[config.mk]
export PLATFORM = ihp-sg13g2
export DESIGN_NAME = eth_tx_dma_timestamp_resp
export DESIGN_NICKNAME = d
export VERILOG_FILES = /design/src/rtl/eth_tx_dma_timestamp_resp.sv
export SDC_FILE = /design/constraint.sdc
export NUM_CORES = 1
export LEC_CHECK = 0
export ABC_CLOCK_PERIOD_IN_PS = 5150
export BUFFER_PORTS_ARGS = -buffer_cell sg13g2_buf_2
export CAP_MARGIN = 20
export CELL_PAD_IN_SITES_DETAIL_PLACEMENT = 1
export CELL_PAD_IN_SITES_GLOBAL_PLACEMENT = 1
export CORE_UTILIZATION = 50
export CTS_BUF_LIST = sg13g2_buf_2 sg13g2_buf_4 sg13g2_buf_8
export DETAILED_ROUTE_END_ITERATION = 8
export GPL_TIMING_DRIVEN = 0
export HOLD_SLACK_MARGIN = 0.15
export PLACE_DENSITY = 0.86
export REMOVE_ABC_BUFFERS = 1
export SLEW_MARGIN = 20
export SYNTH_ARGS = -nofsm -noshare
export SYNTH_HDL_FRONTEND = slang
export SYNTH_SLANG_ARGS = --single-unit
[constraint.sdc]
create_clock -name clock -period 5.15 [get_ports clock]
set_input_delay 0.515 -clock clock [delete_from_list [all_inputs] [get_ports clock]]
set_output_delay 0.515 -clock clock [all_outputs]
set_load 0.02 [all_outputs]
[src/rtl/eth_tx_dma_timestamp_resp.sv]
// TX egress timestamp response matcher.
// Pairs MAC timestamp responses with queued fingerprints and feeds the DMA.
module eth_tx_dma_timestamp_resp #(
  parameter int TS_WIDTH   = 96,
  parameter int FP_WIDTH   = 8,
  parameter int FIFO_DEPTH = 8,
  parameter int FIFO_AW    = 3,
  parameter int CNT_WIDTH  = 16
) (
  input  logic                 clock,
  input  logic                 reset,
  input  logic                 asi_fingerprint_valid,
  input  logic [FP_WIDTH-1:0]  asi_fingerprint,
  output logic                 asi_fingerprint_ready,
  input  logic                 tstamp_rsp_valid,
  input  logic [TS_WIDTH-1:0]  tstamp_rsp_data,
  input  logic [FP_WIDTH-1:0]  tstamp_rsp_fingerprint,
  output logic                 aso_ts_valid,
  input  logic                 aso_ts_ready,
  output logic [TS_WIDTH-1:0]  aso_ts_data,
  output logic [FP_WIDTH-1:0]  aso_ts_fingerprint,
  output logic [FIFO_AW:0]     pending_count,
  output logic [CNT_WIDTH-1:0] stat_matched,
  output logic [CNT_WIDTH-1:0] stat_skipped,
  output logic [CNT_WIDTH-1:0] stat_orphan,
  output logic [CNT_WIDTH-1:0] stat_overflow
);

  typedef enum logic [1:0] {
    IDLE  = 2'd0,
    CHECK = 2'd1,
    OUT   = 2'd2
  } state_t;

  localparam logic [FIFO_AW:0]     FULL     = (FIFO_AW+1)'(FIFO_DEPTH);
  localparam logic [FIFO_AW:0]     CNT_ONE  = 1;
  localparam logic [FIFO_AW-1:0]   PTR_ONE  = 1;
  localparam logic [CNT_WIDTH-1:0] STAT_ONE = 1;

  state_t state;
  state_t state_nxt;

  logic [FP_WIDTH-1:0] mem [FIFO_DEPTH];
  logic [FIFO_AW-1:0]  wr_ptr;
  logic [FIFO_AW-1:0]  rd_ptr;
  logic [FIFO_AW:0]    count_nxt;
  logic                push;
  logic                pop;
  logic                empty;
  logic [FP_WIDTH-1:0] head;

  logic                hold_valid;
  logic [TS_WIDTH-1:0] hold_ts;
  logic [FP_WIDTH-1:0] hold_fp;
  logic                hold_clr;

  logic load_out;
  logic out_clr;
  logic inc_match;
  logic inc_skip;
  logic inc_orphan;
  logic inc_ovf;

  assign push    = asi_fingerprint_valid & asi_fingerprint_ready;
  assign empty   = (pending_count == '0);
  assign head    = mem[rd_ptr];
  assign inc_ovf = tstamp_rsp_valid & hold_valid;

  // Occupancy after this cycle's push/pop
  always_comb begin
    count_nxt = pending_count;
    if (push && !pop)
      count_nxt = pending_count + CNT_ONE;
    else if (!push && pop)
      count_nxt = pending_count - CNT_ONE;
  end

  // Fingerprint storage, no reset needed
  always_ff @(posedge clock) begin
    if (push)
      mem[wr_ptr] <= asi_fingerprint;
  end

  // Queue pointers, occupancy and registered ready
  always_ff @(posedge clock) begin
    if (reset) begin
      wr_ptr                <= '0;
      rd_ptr                <= '0;
      pending_count         <= '0;
      asi_fingerprint_ready <= 1'b1;
    end else begin
      if (push)
        wr_ptr <= wr_ptr + PTR_ONE;
      if (pop)
        rd_ptr <= rd_ptr + PTR_ONE;
      pending_count         <= count_nxt;
      asi_fingerprint_ready <= (count_nxt != FULL);
    end
  end

  // Single-entry hold register; a busy hold drops new responses
  always_ff @(posedge clock) begin
    if (reset) begin
      hold_valid <= 1'b0;
      hold_ts    <= '0;
      hold_fp    <= '0;
    end else if (tstamp_rsp_valid && !hold_valid) begin
      hold_valid <= 1'b1;
      hold_ts    <= tstamp_rsp_data;
      hold_fp    <= tstamp_rsp_fingerprint;
    end else if (hold_clr) begin
      hold_valid <= 1'b0;
    end
  end

  // FSM state register
  always_ff @(posedge clock) begin
    if (reset)
      state <= IDLE;
    else
      state <= state_nxt;
  end

  // FSM next-state logic
  always_comb begin
    state_nxt = state;
    unique case (state)
      IDLE: begin
        if (hold_valid)
          state_nxt = CHECK;
      end
      CHECK: begin
        if (empty)
          state_nxt = IDLE;
        else if (head == hold_fp)
          state_nxt = OUT;
      end
      OUT: begin
        if (aso_ts_valid && aso_ts_ready)
          state_nxt = IDLE;
      end
      default: state_nxt = IDLE;
    endcase
  end

  // FSM control strobes
  always_comb begin
    pop        = 1'b0;
    hold_clr   = 1'b0;
    load_out   = 1'b0;
    out_clr    = 1'b0;
    inc_match  = 1'b0;
    inc_skip   = 1'b0;
    inc_orphan = 1'b0;
    unique case (state)
      IDLE: ;
      CHECK: begin
        if (empty) begin
          inc_orphan = 1'b1;
          hold_clr   = 1'b1;
        end else if (head == hold_fp) begin
          pop       = 1'b1;
          load_out  = 1'b1;
          inc_match = 1'b1;
        end else begin
          pop      = 1'b1;
          inc_skip = 1'b1;
        end
      end
      OUT: begin
        if (aso_ts_valid && aso_ts_ready) begin
          out_clr  = 1'b1;
          hold_clr = 1'b1;
        end
      end
      default: ;
    endcase
  end

  // Registered output toward the DMA
  always_ff @(posedge clock) begin
    if (reset) begin
      aso_ts_valid       <= 1'b0;
      aso_ts_data        <= '0;
      aso_ts_fingerprint <= '0;
    end else if (load_out) begin
      aso_ts_valid       <= 1'b1;
      aso_ts_data        <= hold_ts;
      aso_ts_fingerprint <= hold_fp;
    end else if (out_clr) begin
      aso_ts_valid <= 1'b0;
    end
  end

  // Saturating statistics counters
  always_ff @(posedge clock) begin
    if (reset) begin
      stat_matched  <= '0;
      stat_skipped  <= '0;
      stat_orphan   <= '0;
      stat_overflow <= '0;
    end else begin
      if (inc_match && stat_matched != '1)
        stat_matched <= stat_matched + STAT_ONE;
      if (inc_skip && stat_skipped != '1)
        stat_skipped <= stat_skipped + STAT_ONE;
      if (inc_orphan && stat_orphan != '1)
        stat_orphan <= stat_orphan + STAT_ONE;
      if (inc_ovf && stat_overflow != '1)
        stat_overflow <= stat_overflow + STAT_ONE;
    end
  end

endmodule

==> results.sh, run 1 <==
export IMPL_status="finished, final reports clean"
export IMPL_nWellTaps=0
export IMPL_cts_resized_gates=0
export IMPL_cap_violations=0
export IMPL_rsz0062_at_grt="false"
export IMPL_hold_path_class="flop to flop"
export IMPL_yosys_warnings=1
export IMPL_drive_gt1_share_pct=15.5
export IMPL_slew_violations=0
export IMPL_fin_crit_sh_pct=70.7
export IMPL_root_buffer="buf_8"
export IMPL_clk_pin_slew_ns=0.03
export IMPL_ys_types=34
export IMPL_fin_crit_ns=3.64
export IMPL_max_freq_mhz=275
export IMPL_drv_fanout=0
export IMPL_num_vias=12800
export IMPL_synthesis_area_um2=29200
export IMPL_post_place_ws_ns=1.47
export IMPL_arrival_ns=3.81
export IMPL_grt_max_degree=9
export IMPL_synth_flop_cell="dfrbpq_1"
export IMPL_ys_seq_area_share_pct=59.4
export IMPL_hold_path_depth=2
export IMPL_worstMarginPinSlew_ns=1.49
export IMPL_slew_headroom_pct=40.7
export IMPL_clock_path_buffers=3
export IMPL_leakagePower_nw=1300
export IMPL_port_buffer_count=290
export IMPL_hold_path_end="aso_ts_data[52]$_SDFFE_PP0P_"
export IMPL_end_kind="flop"
export IMPL_hold_viol=0
export IMPL_n_fill_cell=3795
export IMPL_first_global_vias=13400
export IMPL_postCtsSetupBuffers=0
export IMPL_layout_cells_most_common_list="451 x nand2_1, 354 x dfrbpq_1, 354 x tiehi"
export IMPL_io_pins=291
export IMPL_htreeDepth=3
export IMPL_r2r_end="aso_ts_data[85]$_SDFFE_PP0P_"
export IMPL_start_util_pct=50.8
export IMPL_clock_skew_ns=0.00846
export IMPL_synth_top_area_cell="dfrbpq_1"
export IMPL_synthCells=1582
export IMPL_die_w_um=277
export IMPL_rows=63
export IMPL_grt_pass1_wl_mm=102
export IMPL_irDropWorstVdd_v=0.00308
export IMPL_worst_slack_ns=1.51
export IMPL_power_density_nw_per_um2=165
export IMPL_p_total_mw=5.88
export IMPL_netlist_area_leader_share_pct=59.4
export IMPL_first_iter_violations=692
export IMPL_antenna_found_initial=0
export IMPL_ant_nets=0
export IMPL_area_delta_synth_final_pct=21.8
export IMPL_ys_ff_latch=354
export IMPL_drt_wl_total_mm=68.2
export IMPL_finalSetupViolCount=0
export IMPL_grt_util_all_layers_pct=11.5
export IMPL_place_congestion=0.493
export IMPL_nets=2416
export IMPL_worstRegToRegCells=14
export IMPL_drc=0
export IMPL_cp_required_ns=5.31
export IMPL_worstHoldStart="hold_ts[52]$_SDFFE_PP0P_"
export IMPL_core_area_um2=57500
export IMPL_cts_tree="built"
export IMPL_synth_area_leaders="dfrbpq_1 59%, nand2_1 11%, a21oi_1 7.0%"
export IMPL_dr_pass1_iters=5
export IMPL_crit_type="flop to flop"
export IMPL_dp_hpwl_mm=54.1
export IMPL_diodes=0
export IMPL_die_area_um2=76600
export IMPL_cts_made_buffers=54
export IMPL_r2r_setup_slack_ns=1.51
export IMPL_finish_utilization_pct=61.9
export IMPL_postSynthAreaPerCell_um2=18.5
export IMPL_critPathMaxFanout=8
export IMPL_wire_per_inst_um=29.7
export IMPL_clock_sinks=354
export IMPL_overflow=0
export IMPL_final_common_cell="nand2_1"
export IMPL_viasPerCell=5.56
export IMPL_die_h_um=277
export IMPL_startpoint_type="flop"
export IMPL_postCtsHoldBufs=0
export IMPL_clk_latency_ns=0.30
[metrics by stage]
stage / cells / instance area [µm²] / setup TNS [ns] / hold slack [ns]
after floorplan: 1810 / 30500 / 0 / 0.266
after global placement: 2100 / 33200 / -113.80 / 0.277
after detailed placement: 2243 / 34200 / 0 / 0.284
after CTS: 2301 / 35600 / 0 / 0.292
after global routing: 2301 / 35600 / 0 / 0.311
final: 2301 / 35600 / 0 / 0.289
[report_power, final]
group          internal [mW]  switching, mW
registers               3.93         0.0588
logic                  0.171          0.205
clock network          0.819          0.691
total                   4.92          0.955
[flip-flops by register name, summed over array words and instances, names as in the netlist, 2 cells and up, named ones only]
| signal | count |
|---|---|
| aso_ts_data | 96 |
| hold_ts | 96 |
| mem | 64 |
| aso_ts_fingerprint | 8 |
| stat_orphan | 16 |
| rd_ptr | 3 |
| stat_overflow | 16 |
| pending_count | 4 |
| state | 2 |
| hold_fp | 8 |
| stat_matched | 16 |
| wr_ptr | 3 |
| stat_skipped | 16 |
[cell usage after synthesis, drive strengths merged (12+ instances only)]
master  count
nor2b      22
a21oi     226
mux2      105
nand4      15
nand2     451
nor3       28
nor2       84
buf       125
inv        28
mux4       12
nand3      24
xor2       14
o21ai      14
xnor2      28
dfrbpq    354
[layer usage]
| metal | vias up | track usage [%] | wire length (µm) |
|---|---|---|---|
| Metal2 | 5966 | 30.4 | 38900 |
| Metal1 | 6635 | - | - |
| Metal4 | 0 | 0.292 | 1560 |
| Metal5 | - | 0 | 0 |
| Metal3 | 200 | 16.6 | 27800 |
[final cells by class]
cell class / instances / area (µm²) / share of cell area, %
Clock buffer: 57 / 1340 / 3.78
Clock inverter: 1 / 18.1 / 0.0510
Inverter: 28 / 152 / 0.428
Multi-Input combinational cell: 1074 / 10500 / 29.5
Sequential cell: 354 / 17300 / 48.7
Tie cell: 354 / 2570 / 7.22
Timing Repair Buffer: 433 / 3670 / 10.3
[worst max path at each step]
stage	depth (start not counted)	from	to
floorplan	7	flop	stat_matched[13]$_SDFFE_PP0P_
global placement	7	flop	stat_matched[12]$_SDFFE_PP0P_
detailed placement	14	flop	aso_ts_data[85]$_SDFFE_PP0P_
CTS	14	flop	aso_ts_data[85]$_SDFFE_PP0P_
global route	14	flop	aso_ts_data[85]$_SDFFE_PP0P_
finish	14	flop	aso_ts_data[85]$_SDFFE_PP0P_
[worst max-delay path, stage by stage (launching register included)]
cell and delay, ns:
dfrbpq_1 0.27, buf_1 0.37, buf_1 0.30, mux2_1 0.22
mux4_1 0.22, xnor2_1 0.14, nand4_1 0.35, nor3_2 0.13
buf_1 0.25, buf_1 0.33, buf_1 0.27, buf_1 0.23
buf_1 0.24, nand2_1 0.11, a21oi_1 0.08
[logic make-up (layout without fill, tap and decap cells)]
| family | count (synthesis) | in the layout | share of synthesized area, % |
|---|---|---|---|
| buffers and inverters | 153 | 519 | 4.71 |
| DFF | 354 | 354 | 59.4 |
| AOI/OAI and AO/OA | 243 | 243 | 7.61 |
| and+or+nand+nor | 672 | 672 | 18.1 |
| muxes | 117 | 117 | 8.09 |
| xor gates and xnor gates | 42 | 42 | 2.09 |
| other | 1 | 354 | 0.0248 |
(Power assumes the default switching activity.)
==> run 2, diff against run 1 <==
ABC_CLOCK_PERIOD_IN_PS = 3400   (was 5150)
CORE_UTILIZATION = 46   (was 50)
PLACE_DENSITY = 0.8   (was 0.86)
clock period = 3.4 ns   (was 5.15 ns; I/O delays follow)
==> run 2 against run 1 <==
Net effect: cell count is 0.13% lower; critical path depth is 1 lower; power is 51% higher; cell area hardly changed; flip-flop and latch count stayed put; wire length is 2.1% lower; combinational power is 49% higher; clock-buffer cell count stayed put; clock power is 52% higher; sequential share of layout area hardly changed; largest cell class unchanged; utilization is 5.2 points lower; critical path type unchanged.
==> results.sh, run 2 (synthesis gave the netlist of run 1 again) <==
export IMPL_overflow=0
export IMPL_end_kind="flop"
export IMPL_root_buffer="buf_8"
export IMPL_grt_max_degree=9
export IMPL_diodes=0
export IMPL_cap_violations=0
export IMPL_nets=2413
export IMPL_die_h_um=287
export IMPL_num_vias=12400
export IMPL_ant_nets=0
export IMPL_power_density_nw_per_um2=250
export IMPL_dr_pass1_iters=4
export IMPL_dp_hpwl_mm=52.9
export IMPL_viasPerCell=5.38
export IMPL_clk_latency_ns=0.30
export IMPL_antenna_found_initial=0
export IMPL_irDropWorstVdd_v=0.00663
export IMPL_drc=0
export IMPL_worstMarginPinSlew_ns=1.37
export IMPL_clk_pin_slew_ns=0.03
export IMPL_hold_path_class="input pin to flop"
export IMPL_hold_worst_slack_ns=0.208
export IMPL_status="finished, final reports clean"
export IMPL_cp_required_ns=3.56
export IMPL_max_freq_mhz=329
export IMPL_drt_wl_total_mm=66.8
export IMPL_pwr_share_comb_pct=6.3
export IMPL_dp_cells=2239
export IMPL_power_frac_clock_pct=25.7
export IMPL_slew_headroom_pct=45.3
export IMPL_reg_top3="aso_ts_data: 96 flops, hold_ts: 96 flops, mem: 64 flops"
export IMPL_worstHoldStart="tstamp_rsp_data[4]"
export IMPL_final_common_cell="nand2_1"
export IMPL_postCtsHoldBufs=0
export IMPL_hold_viol=0
export IMPL_die_area_um2=82400
export IMPL_finalSetupViolCount=0
export IMPL_leakagePower_nw=1630
export IMPL_post_place_ws_ns=0.0598
export IMPL_drive_gt1_share_pct=15.6
export IMPL_drv_fanout=0
export IMPL_crit_path_max_incr_delay_ns=0.35
export IMPL_critPathMaxFanout=8
export IMPL_crit_path_top_delay_cell="buf_1"
export IMPL_start_util_pct=46.6
export IMPL_fin_crit_ns=3.04
export IMPL_first_global_vias=13300
export IMPL_worst_slack_ns=0.358
export IMPL_wire_per_inst_um=29.1
export IMPL_startpoint_type="flop"
export IMPL_p_sw_share_pct=16.1
export IMPL_seqCellArea_um2=17300
export IMPL_grt_util_all_layers_pct=10.5
export IMPL_internal_power_mw=7.45
export IMPL_clock_skew_ns=0.0102
export IMPL_path_cells="buf_1, buf_1, mux2_1, mux4_1, xnor2_1, nand4_1, nor3_2, buf_1, buf_1, buf_1, buf_1, nand2_1, a21oi_1"
export IMPL_place_congestion=0.505
export IMPL_p_seq_share_pct=68.0
export IMPL_die_w_um=287
export IMPL_arrival_ns=3.21
export IMPL_core_area_um2=62700
export IMPL_crit_type="flop to flop"
export IMPL_nWellTaps=0
export IMPL_htreeDepth=3
export IMPL_rsz0062_at_grt="false"
export IMPL_cts_made_buffers=54
export IMPL_layout_cells_most_common_list="451 x nand2_1, 354 x dfrbpq_1, 354 x tiehi"
export IMPL_crit_top_cell="buf_1"
export IMPL_n_fill_cell=4186
export IMPL_finalNonFillerCells=2298
export IMPL_clock_path_buffers=3
export IMPL_port_buffer_count=290
export IMPL_area_delta_synth_final_pct=21.8
export IMPL_grt_pass1_wl_mm=100
export IMPL_clock_sinks=354
export IMPL_first_iter_violations=636
export IMPL_slew_violations=0
export IMPL_cts_tree="built"
export IMPL_rows=66
export IMPL_multi_input_area_um2=10500
export IMPL_fin_crit_sh_pct=89.5
export IMPL_finalSetupTns_ns=0
export IMPL_io_pins=291
export IMPL_power_switching_mw=1.43
==> run 2: final timing paths <==
kind | end | slack, ns | cells after the start
setup / recovery | aso_ts_data[71]$_SDFFE_PP0P_ | 0.36 | 13
hold / removal | hold_ts[4]$_SDFFE_PP0P_ | 0.21 | 3
setup reg to reg | aso_ts_data[71]$_SDFFE_PP0P_ | 0.36 | 13
hold reg to reg | aso_ts_data[29]$_SDFFE_PP0P_ | 0.29 | 2
==> run 2: what timing repair did <==
item | CTS | global route
gates resized for setup | 0 | 2
setup buffers | 0 | 1
setup endpoints to repair | 0 | 29
hold endpoints to repair | 0 | 0
==> run 2: final cells by class <==
cell class / instances / share of cell area (%)
Clock buffer: 57 / 3.78
Clock inverter: 1 / 0.0510
Tie cell: 354 / 7.22
Multi-Input combinational cell: 1074 / 29.5
Timing Repair Buffer: 430 / 10.3
Sequential cell: 354 / 48.8
Inverter: 28 / 0.428
==> run 2: metrics by stage <==
step / total power [mW] / cell area (µm²) / utilization [%]
global route: 9.15 / 35600 / 56.7
finish: 8.89 / 35600 / 56.7
global placement: 6.64 / 33200 / 52.9
floorplan: 6.41 / 30500 / -
detailed placement: 6.65 / 34200 / 54.5
CTS: 8.92 / 35600 / 56.7
==> run 2: routing by layer <==
metal   track usage (%)  up-vias  routed length (µm)
Metal2             26.7     5648               37200
Metal4           0.0624        0                 882
Metal1                -     6625                   -
Metal5                0        -                   0
Metal3             16.1      100               28800
==> run 2: critical path: cells and delay by family, from the launching register on <==
family | cells | cell delay (ns)
mux | 2 | 0.44
xor+xnor | 1 | 0.12
simple gates | 3 | 0.47
buf+inv | 6 | 1.61
flops | 1 | 0.17
compound gates | 1 | 0.09
==> run 2: power groups by stage <==
stage               sequential, mW  combinational, mW  clock, mW
floorplan                     6.07              0.342          0
finish                        6.04              0.560       2.29
global placement              6.09              0.545          0
CTS                           6.04              0.556       2.32
detailed placement            6.10              0.551          0
global route                  6.05              0.627       2.47
==> run 3, diff against run 2 <==
CTS_BUF_LIST = sg13g2_buf_4   (was sg13g2_buf_2 sg13g2_buf_4 sg13g2_buf_8)
==> run 3 against run 2 <==
Net effect: the run now ends with fanout limit unresolved; cell area is 5.3% higher; die area did not move; worst hold slack gained 0.038 ns; sequential power about the same; critical path depth is the same; combinational power up 17%; sequential share of layout area down 2.4 points; cell count is 7.6% higher; first-iteration DRC count rose by 16%; worst setup slack worse by 0.027 ns; global-route usage grew 1.0 points.
==> results.sh, run 3 (synthesis gave the netlist of run 1 again) <==
export IMPL_crit_type="flop to flop"
export IMPL_area_delta_synth_final_pct=28.2
export IMPL_reg_top3="aso_ts_data: 96 flops, hold_ts: 96 flops, mem: 64 flops"
export IMPL_clock_skew_ns=0.0229
export IMPL_crit_family="buffers and inverters"
export IMPL_end_kind="flop"
export IMPL_finalSetupViolCount=0
export IMPL_root_buffer="buf_4"
export IMPL_htreeDepth=4
export IMPL_clock_path_buffers=3
export IMPL_clk_latency_ns=0.44
export IMPL_clock_sinks=354
export IMPL_hold_viol=0
export IMPL_num_vias=13400
export IMPL_die_area_um2=82400
export IMPL_first_global_vias=14200
export IMPL_slew_violations=0
export IMPL_cts_made_buffers=80
export IMPL_startpoint_type="flop"
export IMPL_status="complete, but fails checks"
export IMPL_worst_slack_ns=0.331
export IMPL_violations="fanout limit"
export IMPL_worstRegToRegCells=13
export IMPL_max_freq_mhz=326
export IMPL_crit_buf_inv=6
export IMPL_hold_worst_slack_ns=0.247
export IMPL_diodes=0
export IMPL_hold_path_class="input pin to flop"
export IMPL_nWellTaps=0
export IMPL_cap_violations=0
export IMPL_crit_path_max_incr_delay_ns=0.29
export IMPL_first_iter_violations=740
export IMPL_finalNonFillerCells=2472
export IMPL_die_w_um=287
export IMPL_drv_fanout=1
export IMPL_final_common_cell="nand2_1"
export IMPL_finalSetupTns_ns=0
export IMPL_ant_nets=0
export IMPL_worstMarginPinSlew_ns=1.32
export IMPL_arrival_ns=3.35
export IMPL_clk_pin_slew_ns=0.05
export IMPL_wire_per_inst_um=29.6
export IMPL_fin_crit_sh_pct=90.3
export IMPL_cp_required_ns=3.69
export IMPL_slew_headroom_pct=47.2
export IMPL_port_buffer_count=290
export IMPL_layout_cells_most_common_list="451 x nand2_1, 354 x dfrbpq_1, 354 x tiehi"
export IMPL_antenna_found_initial=0
export IMPL_drt_wl_total_mm=73.2
export IMPL_dp_hpwl_mm=52.9
export IMPL_dp_cells=2239
export IMPL_drc=0
export IMPL_critPathMaxFanout=8
export IMPL_irDropWorstVdd_v=0.00701
export IMPL_rows=66
export IMPL_grt_util_all_layers_pct=11.5
export IMPL_place_congestion=0.505
export IMPL_core_area_um2=62700
export IMPL_crit_path_top_delay_cell="nand4_1"
export IMPL_post_place_ws_ns=0.0598
export IMPL_drive_gt1_share_pct=15.7
export IMPL_die_h_um=287
export IMPL_io_pins=291
export IMPL_grt_max_degree=17
export IMPL_cp_num_cells=13
export IMPL_overflow=0
export IMPL_dr_pass1_iters=5
export IMPL_power_density_nw_per_um2=231
export IMPL_hold_path_depth=4
export IMPL_grt_pass1_wl_mm=110
export IMPL_rsz0062_at_grt="false"
export IMPL_leakagePower_nw=1520
export IMPL_fin_crit_ns=3.07
export IMPL_viasPerCell=5.44
export IMPL_nets=2552
export IMPL_p_total_mw=8.66
export IMPL_cts_tree="built"
export IMPL_path_cells="buf_2, buf_2, mux2_1, mux4_1, xnor2_1, nand4_1, nor3_2, buf_2, buf_1, buf_1, buf_1, nand2_1, a21oi_1"
export IMPL_start_util_pct=46.6
-- run 3: final timing paths --
kind | from | to | slack [ns]
setup / recovery | flop | aso_ts_data[71]$_SDFFE_PP0P_ | 0.33
hold / removal | asi_fingerprint_valid | wr_ptr[1]$_SDFFE_PP0P_ | 0.25
setup reg to reg | flop | aso_ts_data[71]$_SDFFE_PP0P_ | 0.33
hold reg to reg | hold_ts[42]$_SDFFE_PP0P_ | aso_ts_data[42]$_SDFFE_PP0P_ | 0.28
-- run 3: per-layer routing --
layer	global-route usage [%]	routed length, µm
Metal4	0.297	2000
Metal2	30.3	41300
Metal5	0	0
Metal3	16.7	29900
-- run 3: power breakdown --
part | switching, mW | internal (mW) | total [mW]
Clock | 1.08 | 0.912 | 1.99
Sequential | 0.0902 | 5.93 | 6.02
Combinational | 0.323 | 0.330 | 0.653
-- run 3: repair_timing --
item	in CTS	in global routing
setup endpoints to repair	0	30
endpoints found under the hold margin	161	0
resized for setup	0	4
hold buffers	113	0
setup buffers	0	1
-- run 3: metrics by stage --
stage          utilization, %  area, µm²
5_1_grt                  59.7      37400
3_5_place_dp             54.5      34200
2_1_floorplan               -      30500
3_3_place_gp             52.9      33200
4_1_cts                  59.6      37400
6_report                 59.7      37400
-- run 3: worst reg2reg max path: stages, from the launching register on --
cell and delay (ns):
dfrbpq_1 0.28, buf_2 0.25, buf_2 0.24, mux2_1 0.21
mux4_1 0.20, xnor2_1 0.19, nand4_1 0.29, nor3_2 0.11
buf_2 0.19, buf_1 0.23, buf_1 0.20, buf_1 0.25
nand2_1 0.13, a21oi_1 0.16
-- run 3: final cells by class --
| cell class | count | area (µm²) |
|---|---|---|
| clock buffers | 81 | 1180 |
| clock inverters | 38 | 216 |
| fillers | 4133 | 25300 |
| inverters | 28 | 152 |
| multi-input cells | 1074 | 10500 |
| flip-flops and latches | 354 | 17300 |
| tie cells | 354 | 2570 |
| repair buffers | 543 | 5510 |
